--- src/rtl/ifu_fetch_pkg.sv ---
// Shared definitions for the instruction fetch unit: next-PC selects,
// FSM state encoding, default reset PC and the branch offset helper.
package ifu_fetch_pkg;

    localparam logic [31:0] RESET_PC_DEFAULT = 32'h0000_3000;

    // Next-PC select codes driven by the control decoder
    localparam logic [1:0] NPC_SEQ = 2'b00;
    localparam logic [1:0] NPC_J   = 2'b01;
    localparam logic [1:0] NPC_JR  = 2'b10;
    localparam logic [1:0] NPC_BEQ = 2'b11;

    typedef enum logic [2:0] {
        ST_IDLE  = 3'd0,
        ST_FETCH = 3'd1,
        ST_WAIT  = 3'd2,
        ST_HOLD  = 3'd3,
        ST_ERR   = 3'd4
    } fetch_state_t;

    // Sign-extended, word-scaled beq displacement
    function automatic logic [31:0] branch_offset(input logic [15:0] imm);
        return {{14{imm[15]}}, imm, 2'b00};
    endfunction

endpackage

--- src/rtl/ifu_fetch_npc_calc.sv ---
// Combinational next-PC calculation for seq, j/jal, jr and beq, plus a
// flag telling the fetch FSM that the chosen target is not word aligned.
module npc_calc
    import ifu_fetch_pkg::*;
(
    input  logic [31:0] pc,
    input  logic [31:0] instr,
    input  logic [1:0]  s_npc,
    input  logic        zero,
    input  logic [31:0] rs_data,
    output logic [31:0] npc,
    output logic [31:0] pc_plus4,
    output logic        misaligned
);

    // The opcode field does not influence the target; it is folded away here.
    logic unused_opcode;
    assign unused_opcode = ^instr[31:26];

    assign pc_plus4 = pc + 32'd4;

    // Select the target; all arithmetic wraps modulo 2^32
    always_comb begin
        npc = pc_plus4;
        case (s_npc)
            NPC_SEQ: npc = pc_plus4;
            NPC_J:   npc = {pc_plus4[31:28], instr[25:0], 2'b00};
            NPC_JR:  npc = rs_data;
            NPC_BEQ: npc = zero ? (pc_plus4 + branch_offset(instr[15:0])) : pc_plus4;
            default: npc = pc_plus4;
        endcase
    end

    assign misaligned = (npc[1:0] != 2'b00);

endmodule

--- src/rtl/ifu_fetch.sv ---
// Instruction fetch unit: owns the PC, fetches one word at a time over a
// req/ready/rvalid handshake, holds it for the decoder until commit, counts
// retired instructions and traps on misaligned branch/jump targets.
module ifu_fetch
    import ifu_fetch_pkg::*;
#(
    parameter logic [31:0] RESET_PC = RESET_PC_DEFAULT,
    parameter int          CNT_W    = 32
) (
    input  logic             clk,
    input  logic             rst_n,
    input  logic [1:0]       s_npc,
    input  logic             zero,
    input  logic [31:0]      rs_data,
    input  logic             commit,
    output logic             imem_req,
    output logic [31:0]      imem_addr,
    input  logic             imem_ready,
    input  logic             imem_rvalid,
    input  logic [31:0]      imem_rdata,
    output logic [31:0]      instr,
    output logic             instr_valid,
    output logic [31:0]      pc,
    output logic [31:0]      pc_plus4,
    output logic             addr_err,
    output logic [CNT_W-1:0] retired
);

    fetch_state_t state_q;
    fetch_state_t state_d;

    logic [31:0]      pc_q;
    logic [31:0]      instr_q;
    logic [CNT_W-1:0] retired_q;

    logic [31:0] npc;
    logic        misaligned;
    logic        load_instr;
    logic        advance;

    npc_calc u_npc_calc (
        .pc         (pc_q),
        .instr      (instr_q),
        .s_npc      (s_npc),
        .zero       (zero),
        .rs_data    (rs_data),
        .npc        (npc),
        .pc_plus4   (pc_plus4),
        .misaligned (misaligned)
    );

    // State register; reset forces IDLE at once, whatever the clock is doing
    always_ff @(posedge clk or negedge rst_n) begin
        if (!rst_n) begin
            state_q <= ST_IDLE;
        end else begin
            state_q <= state_d;
        end
    end

    // Next state, handshake outputs and datapath enables
    always_comb begin
        state_d     = state_q;
        imem_req    = 1'b0;
        instr_valid = 1'b0;
        addr_err    = 1'b0;
        load_instr  = 1'b0;
        advance     = 1'b0;
        case (state_q)
            ST_IDLE: begin
                state_d = ST_FETCH;
            end
            ST_FETCH: begin
                imem_req = 1'b1;
                if (imem_ready) begin
                    state_d = ST_WAIT;
                end
            end
            ST_WAIT: begin
                if (imem_rvalid) begin
                    load_instr = 1'b1;
                    state_d    = ST_HOLD;
                end
            end
            ST_HOLD: begin
                instr_valid = 1'b1;
                if (commit) begin
                    if (misaligned) begin
                        state_d = ST_ERR;
                    end else begin
                        advance = 1'b1;
                        state_d = ST_FETCH;
                    end
                end
            end
            ST_ERR: begin
                addr_err = 1'b1;
            end
            default: begin
                state_d = ST_IDLE;
            end
        endcase
    end

    // PC, held instruction and retire counter; a faulting commit changes none
    always_ff @(posedge clk or negedge rst_n) begin
        if (!rst_n) begin
            pc_q      <= RESET_PC;
            instr_q   <= 32'd0;
            retired_q <= '0;
        end else begin
            if (load_instr) begin
                instr_q <= imem_rdata;
            end
            if (advance) begin
                pc_q      <= npc;
                retired_q <= retired_q + {{(CNT_W-1){1'b0}}, 1'b1};
            end
        end
    end

    assign imem_addr = pc_q;
    assign pc        = pc_q;
    assign instr     = instr_q;
    assign retired   = retired_q;

endmodule

--- config.mk ---
export PLATFORM = asap7
export DESIGN_NAME = ifu_fetch
export DESIGN_NICKNAME = d
export VERILOG_FILES = /design/src/rtl/ifu_fetch_pkg.sv /design/src/rtl/ifu_fetch_npc_calc.sv /design/src/rtl/ifu_fetch.sv
export SDC_FILE = /design/constraint.sdc
export NUM_CORES = 1
export LEC_CHECK = 0
export BUFFER_PORTS_ARGS = -buffer_cell BUFx2_ASAP7_75t_R
export CAP_MARGIN = 20
export CORE_UTILIZATION = 50
export CORNER = BC
export DETAILED_ROUTE_END_ITERATION = 8
export PLACE_DENSITY_LB_ADDON = 0.08
export SLEW_MARGIN = 20
export SYNTH_ARGS = -nofsm -noshare
export SYNTH_HDL_FRONTEND = slang
export SYNTH_HIERARCHICAL = 1
export SYNTH_MINIMUM_KEEP_SIZE = 0
export SYNTH_SLANG_ARGS = --single-unit
--- constraint.sdc ---
# times in ps, capacitances in fF
create_clock -name clk -period 550 [get_ports clk]
set_input_delay 0 -clock clk [delete_from_list [all_inputs] [get_ports clk]]
set_output_delay 0 -clock clk [all_outputs]
set_load 2 [all_outputs]
[Yosys cells after proc, flatten, opt, wreduce, memory -nomap -nowiden]
Cells that the tools add are included.
Cells by class
  add/subtract/negate cells: 3
  eq/ne operators: 10
  multiplexer cells: 15
  bitwise logic cells: 1
  reductions and logical operators: 4
Operators with widths (number)
  case mux 32 bit (4 select lines): 1
  adder 32 x 1 -> 32 bit (second input constant): 1
  adder 32 x 3 -> 32 bit (second input constant): 1
  adder 32 bit: 1
  2-to-1 mux 32 bit: 1
  case mux 3 bit (5 select lines): 1
  2-to-1 mux 3 bit: 4
  2-to-1 mux 1 bit: 8
  == test 3 x 2 -> 1 bit (second input constant): 2
  inequality test 2 bit (second input constant): 3
  == test 2 bit (second input constant): 2
  AND reduction 4 bit: 1
  == test 3 x 1 -> 1 bit (second input constant): 1
  == test 3 bit (second input constant): 1
  logical NOT 3 bit: 1
  == test 2 x 1 -> 1 bit (second input constant): 1
  logical NOT 2 bit: 1
  nonzero test 2 bit: 1
  inverter 1 bit: 1
Storage, ports and cells
  register bits after elaboration: 99
  input bits: 72
  output and inout port bits: 163
  logic and storage cells: 37

[Logic depth before layout (Yosys ltp)]
Gate-level depths: netlist (run 1).
  word-level depth: 8
  mapped depth: 17
  depth with buffers taken out: 16

[Modules after synthesis]
The synthesis (run 1) kept the hierarchy.
Modules (own cells, without submodules)
  ifu_fetch: instances 1, cells an instance 480, area an instance 68.672 sq um, seq. area each 37.529 sq um
  npc_calc: instances 1, cells an instance 593, area an instance 64.035 sq um, seq. area each 0.000 sq um

[Worst setup path before layout (run 1)]
OpenSTA, ideal clock, no wires.
  path type: register -> register
  from: register pc_q[2] (netlist: imem_addr[2])
  to: register pc_q[24] (netlist: imem_addr[24])
  setup time: 5.4 ps
  data arrival time: 402.8 ps
  required time: 544.6 ps
  path slack: 141.8 ps
  cell stages (with the launch flop): 17
  path buffers: 1
  clock period less this slack: 408.2 ps
  path through: DFFASRHQNx1 > INVx1 > BUFx3 > XNOR2x2 > FAx1 > OA21x2 > OR3x1 > AND4x1 > MAJx2 > MAJx2 > AO221x1 > AOI221x1 > OR4x1 > OA211x2 > AO21x1 > AO21x2 > AO21x1
On the way
  word-level cells in the longest chain between the ends: 4
Ends and longest elaborated chain
  start, declared: RTL line ifu_fetch.sv:32  | logic [31:0] pc_q;
  start signal, assigned: RTL line ifu_fetch.sv:116  | pc_q <= npc;
  adder 32 x 3 -> 32 bit *: RTL line ifu_fetch_npc_calc.sv:20  | assign pc_plus4 = pc + 32'd4;
  adder 32 bit: RTL line ifu_fetch_npc_calc.sv:29  | NPC_BEQ: npc = zero ? (pc_plus4 + branch_offset(instr[15:0])) : pc_plus4;
  2-to-1 mux 32 bit: RTL line ifu_fetch_npc_calc.sv:29
  case mux 32 bit (4 select lines) *: RTL line ifu_fetch_npc_calc.sv:25  | case (s_npc)
  via npc[24]: RTL line ifu_fetch.sv:36  | logic [31:0] npc;
The timed path passes the listed nets; every way through them passes the cells marked *.
A chain may end at the register's enable or synchronous reset.

[Final worst setup path (run 1)]
  from: register pc_q[2] (netlist: imem_addr[2])
  to: register pc_q[25] (netlist: imem_addr[25])
Same word-level chain as after synthesis.

==> results.md, run 1 <==
- Commonest non-fill, non-tap cell in the layout: BUFx2
- Drt pass-1 iters: 4
- YS warnings: 33
- Clock root cell: BUFx4
- Routed length per instance: 2.27 um
- Leak Pwr: 93.6 nW
- Max-Cap Viols: 0
- TritonCTS Buffers: 9
- Reg2reg path depth: 15
- Top_reg_cell synth: DFFASRHQNx1
- Hold Path Stages: 5
- Port Buffers: 234
- Post-DR vias/cell: between 7 and 8
- DR iter-0 viols: ~330
- Die W: 18.3 um
- M3 routed WL: 1750 um
- Status: finished, final reports clean
- Die area: ~330 sq um
- Initial Utilization: 0.504
- Min Tclk post-route: 464 ps
- Final period utilization: 0.844
- P&R area growth vs syn: 26.7%
- Final hold vios: 0
- Nets@finish: roughly 1600
- Synthesized instance count: about 1100
- Part of the power in combinational logic: 0.746
- DR top layer: M5
- Clk buf depth: 2
- H-tree depth: 3
- NetSw: 0.00110 W
- HP Class: in2reg
- Share of cells above drive strength 1: 0.482
- # fillers: 1503
- Post-Layout Cell Count: between 1500 and 2000
- Critical path class: reg2reg
- Die Ht: 18.3 um
- Worst-Skew Late Latency: around 53 ps
- Largest net degree at the start of global routing: 67
- Via Count: ~12000
- Slew margin rel.: 0.257
- M2 wire length: 1420 um
- Tot GR Track Use: 0.132
- Post_cts resized: 0
- Data required time at the worst endpoint: about 600 ps
- Hpwl dp: 2590 um
- Final setup vio count: 0
- Top-level I/O count: 235
- First-pass GRT wire length: 5760 um
- Fin Clk Skew: 5.91 ps
- Syn_area_per_cell: 0.124 sq um
- Antenna diode count: 0
- Slew Viols, Final: 0
- Grt ovf: 0
- Sequential area share after synthesis: 0.283
- Crit Path Max Fanout: 21
- CTS tree: done
- Dpl cells: 1435
- Layout Utilization: 0.638
- Setup Fix Bufs, Post-CTS: 0
- Clock network fraction of total power: 0.068
- Crit start category: flip-flop
- Crit end category: flip-flop
- Actual slew at the worst max-slew pin: 238 ps
- Final wirelength: 3760 um
- DR WL M4: slightly below 500 um
- # rows: 60
- Fmax: between 2000 and 2500 MHz
- Antenna Nets Post-Route: 0
- CTS sink cnt: a little under 100
- RSZ-0062 raised after global routing: false
- GPL Wtd Cong: 0.592
- Reg clk slew, reported paths: 26 ps
- Synthesized cell area: 133 sq um
- Distinct cells, synth: between 40 and 50
- # DRC: 0
- Most frequent cells in the layout: 443 x BUFx2, 141 x INVx1, 114 x AO21x1
- Reg power frac: 0.187
- TNS Setup: 0 ps
- CP arrival: 504 ps
- Asr flop ratio synth: 1.00
- Int Pwr: 0.00132 W
- Seq cells post-synth: 99
- Power Dens Cells: 14400 mW/mm^2
- Vias in the first global route: 10927
- CORE AREA: 263 sq um
- Sw Share: 0.454
- Peak VDD IR: about 4.7 mV
-- worst paths after layout --
path	startpoint	to	slack (ps)
worst max register to register	imem_addr[2]	imem_addr[25]	86
worst min register to register	retired[24]	retired[24]	53
worst max-delay path	imem_addr[2]	imem_addr[25]	86
max in group asynchronous	rst_n	imem_addr[12]	449
worst min-delay path	rs_data[12]	imem_addr[12]	2
min in group asynchronous	rst_n	retired[14]	6
-- power by group through the flow --
| stage | clock (W) | combinational [W] | sequential [W] |
|---|---|---|---|
| 2_1_floorplan | 0 | 0.00141 | 0.000448 |
| 3_3_place_gp | 0 | 0.00167 | 0.000456 |
| 3_5_place_dp | 0 | 0.00168 | 0.000457 |
| 4_1_cts | 0.000163 | 0.00179 | 0.000450 |
| 5_1_grt | 0.000171 | 0.00187 | 0.000457 |
| 6_report | 0.000163 | 0.00180 | 0.000452 |
-- sequential cells by signal, summed over array words and instances, names as in the netlist --
name and cells:
imem_addr 32, instr 32, retired 32, state_q 3
-- routing by layer --
layer  global-route usage  vias up
M6                      0        0
M1                      -     4501
M5                 0.0266        0
M2                  0.317     6632
M4                 0.0497      130
M3                  0.255      952
M7                      0        -
-- layout make-up --
class,count,area (sq um),share of cell area
Clock buffer,9,0.919,0.00546
Tap cell,120,3.50,0.0208
Multi-Input combinational cell,732,81.3,0.483
Tie cell,99,4.33,0.0258
Timing Repair Buffer,447,32.7,0.195
Sequential cell,99,37.5,0.223
Inverter,147,6.55,0.0389
Clock inverter,7,1.33,0.00789
-- synthesized netlist by cell type (23+ instances only) --
cell type,n,share of area
AND3x1,36,0.024
AO21x1,114,0.075
NAND2x1,50,0.033
DFFASRHQNx1,99,0.28
OR2x2,23,0.015
BUFx2,83,0.046
XNOR2x2,73,0.088
INVx1,141,0.046
OA211x2,23,0.020
OR5x1,24,0.021
AND2x2,81,0.053
NOR2x1,46,0.030
OR3x1,36,0.024
AND4x1,35,0.027
-- timing repair --
| item | 4_1_cts | 5_1_grt |
|---|---|---|
| endpoints found under the setup margin | 0 | 0 |
| hold buffers | 208 | 1 |
| endpoints found under the hold margin | 164 | 1 |
-- critical path, stage by stage (launching register included) --
cell and delay (ps):
DFFASRHQNx1 42, INVx1 31, AND5x2 58, AND3x1 53
AND5x1 37, XNOR2x2 28, INVx2 14, OR4x1 36
OA21x2 22, AOI211x1 21, AOI211x1 14, AO21x1 20
XNOR2x2 20, AO221x1 17, BUFx2 13, AO21x1 12
-- stage by stage --
| step | instance area, sq um | hold slack [ps] | total power, W | setup slack, ps |
|---|---|---|---|---|
| after floorplan | 137 | -25.8 | 0.00185 | 142 |
| after global placement | 151 | 14.7 | 0.00213 | 109 |
| after detailed placement | 151 | 14.8 | 0.00214 | 104 |
| after CTS | 168 | 0.000465 | 0.00240 | 93.4 |
| after global routing | 168 | 0.0461 | 0.00250 | 76.5 |
| final | 168 | 1.74 | 0.00242 | 85.5 |
-- logic make-up (layout without fill, tap and decap cells) --
logic type / after synthesis / count (layout) / synth area share
xor gates and xnor gates: 88 / 88 / 0.107
and+or+nand+nor: 375 / 375 / 0.269
other: 1 / 99 / 0.000330
AOI/OAI and AO/OA: 256 / 256 / 0.223
adders and majority gates: 13 / 13 / 0.0140
DFF: 99 / 99 / 0.283
buffers and inverters: 241 / 610 / 0.105
Note: power is estimated with default switching activity, not from simulation.
==> run 2, diff against run 1 <==
ABC_AREA = 1   (was default)
clock period = 450 ps   (was 550 ps; I/O delays follow)
==> run 2 against run 1 <==
Compared with the run above: first-iteration DRC count shrank 35%; sequential share of layout area shrank 2.5 points; die area grew 14%; largest power group unchanged; highest routed layer unchanged.
==> results.md, run 2 <==
- Post-synthesis xor/xnor area fraction: 0.0674
- Reg2reg path depth: 17
- Synthesized cell area: roughly 150 sq um
- Final period utilization: 0.861
- Post-Layout Cell Count: just under 2000
- Fin Clk Skew: between 5 and 6 ps
- Compound-Gate Fraction of Synth Area: 0.221
- Distinct cells, synth: 42
- Hpwl dp: between 3000 and 4000 um
- DR iter-0 viols: approximately 210
- Die Ht: 19.5 um
- Largest net degree at the start of global routing: 55
- Slew margin rel.: 0.399
- # rows: 64
- Syn_area_per_cell: 0.115 sq um
- Post-synthesis simple-gate area fraction: 0.352
- Max-Cap Viols: 0
- Clk buf depth: 2
- Min Tclk post-route: approximately 390 ps
- Seq. cell area: 37.5 sq um
- CORE AREA: 301 sq um
- Leak Pwr: 102 nW
- Die area: between 300 and 400 sq um
- Final hold vios: 0
- Routed length per instance: 2.16 um
- Crit start category: flip-flop
- First-pass GRT wire length: 6370 um
- Port Buffers: 234
- Final setup vio count: 0
- Vias in the first global route: 11983
- Status: finished, final reports clean
- Initial Utilization: 0.509
- Largest cells by area after synthesis: DFFASRHQNx1 24%, NOR2x1 11%, NAND2x1 9.4%, INVx1 6.4%, AO21x1 5.7%
- Asr flop ratio synth: 1.00
- HP Start: imem_rdata[19]
- Tot GR Track Use: 0.132
- Hold Path Stages: 6
- # fillers: 1784
- Nets@finish: 1866
- P&R area growth vs syn: 23.2%
- Cell accounting for the most synthesized area: DFFASRHQNx1
- RSZ-0062 raised after global routing: false
- Crit Path Max Fanout: 5
- Grt ovf: 0
- Crit Reg-Reg Startpoint: imem_addr[4]
- Placed cell area: 173 sq um
- HP Class: in2reg
- Worst-Skew Late Latency: around 53 ps
- H-tree depth: 3
- Drt pass-1 iters: 4
- Critical path class: reg2reg
- Setup crit end: imem_addr[28]
- Die W: slightly below 20 um
- Fmax: 2580 MHz
- Antenna Nets Post-Route: 0
- GPL Wtd Cong: 0.594
- Final wirelength: 4160 um
- Top-level I/O count: 235
- TNS Setup: 0 ps
- Share of cells above drive strength 1: 0.347
- Clock root cell: BUFx4
- Seq cells post-synth: a little under 100
- Crit path from: imem_addr[4]
- CP arrival: 428 ps
- Antenna diode count: 0
- Post-DR vias/cell: 6.79
- Sequential area share after synthesis: 0.245
- Reg2reg end: imem_addr[28]
- Flop2flop setup slack: 63 ps
- Most numerous cell in the Yosys netlist: INVx1
- Largest family of logic cells by synthesized area: simple AND/OR/NAND/NOR gates
- Synthesized instance count: about 1300
- Top_reg_cell synth: DFFASRHQNx1
- Crit end category: flip-flop
- Dpl cells: 1720
- Data required time at the worst endpoint: 491 ps
- CTS sink cnt: 99
- Reg clk slew, reported paths: about 26 ps
- Most frequent cells in the layout: 423 x BUFx2, 224 x INVx1, 195 x NOR2x1
- Peak VDD IR: 5.32 mV
- CTS tree: done
- Finished Cell Area: 189 sq um
- Adder-Cell Fraction of Synth Area: 0.00608
- Commonest non-fill, non-tap cell in the layout: BUFx2
- TritonCTS Buffers: 9
- Actual slew at the worst max-slew pin: 192 ps
- Most frequent cells after synthesis: 224 x INVx1, 195 x NOR2x1, 164 x NAND2x1
- Via Count: 13065
- YS warnings: 33
- Synth top area share: 0.245
- Power Dens Cells: 18800 mW/mm^2
- # DRC: 0
- Multi-input combinational cell area: between 90 and 100 sq um
- Slew Viols, Final: 0
run 2: cell types whose count changed in the layout (fill, tap and decap cells not counted), moves of 54 or more:
cell     change
OAI21x1     +57
AOI21x1     +54
INVx1       +83
XNOR2x2     -61
AND2x2      -59
NAND2x1    +114
NOR2x1     +149
run 2: metal layers:
layer  GRT usage  wire length, um  vias up
M5        0.0276              121        0
M4        0.0381              453      141
M3         0.272             2040      821
M7             0                0        -
M1             -                -     4998
M6             0                0        0
M2         0.303             1550     7105
run 2: how the worst min path moves through the flow:
stage	to
detailed placement	instr[28]
finish	instr[19]
CTS	instr[6]
global placement	instr[7]
global route	instr[4]
floorplan	imem_addr[12]
run 2: layout make-up:
cell class | count | share of cell area
Timing Repair Buffer | 430 | 0.167
Tap cell | 128 | 0.0197
Inverter | 233 | 0.0548
Multi-Input combinational cell | 920 | 0.525
Tie cell | 99 | 0.0229
Clock inverter | 5 | 0.00501
Sequential cell | 99 | 0.199
Clock buffer | 11 | 0.00702
run 2: power breakdown:
group	total, W	switching (W)	internal, W
clock network	0.000217	0.000134	0.0000830
logic	0.00279	0.00166	0.00113
registers	0.000556	0.0000837	0.000472
total	0.00356	0.00188	0.00168
run 2: stage by stage:
step / utilization / power, W / hold WS (ps) / worst slack [ps]
floorplan: - / 0.00282 / -25.8 / 101
global placement: 0.574 / 0.00325 / 23.8 / 73.7
detailed placement: 0.574 / 0.00326 / 24.2 / 70.8
CTS: 0.625 / 0.00355 / 0.00998 / 67.5
global route: 0.627 / 0.00369 / 0.264 / 49.3
finish: 0.627 / 0.00356 / 2.80 / 62.5
run 2: cells by family after synthesis:
family                     after synthesis
and+or+nand+nor                        538
AOI/OAI and AO/OA                      312
buffers and inverters                  309
DFF                                     99
xor gates and xnor gates                64
adders and majority gates                6
other                                    1
run 2: worst max-delay path: stages, from the launching register on:
cell         delay [ps]
DFFASRHQNx1          48
INVx1                21
NAND3x1              29
NOR2x1               22
NAND2x1              20
NOR2x1               20
XOR2x2               35
XOR2x2               33
NOR2x1               21
AND2x2               25
INVx2                10
OAI21x1              12
INVx2                12
AOI21x1              12
OAI21x1              12
AOI21x1              11
OAI21x1              12
AO21x1               14
run 2: timing repair:
action | in CTS | in global routing
resized for setup | 0 | 0
endpoints found under the hold margin | 107 | 10
setup buffers | 0 | 0
hold buffers | 179 | 10
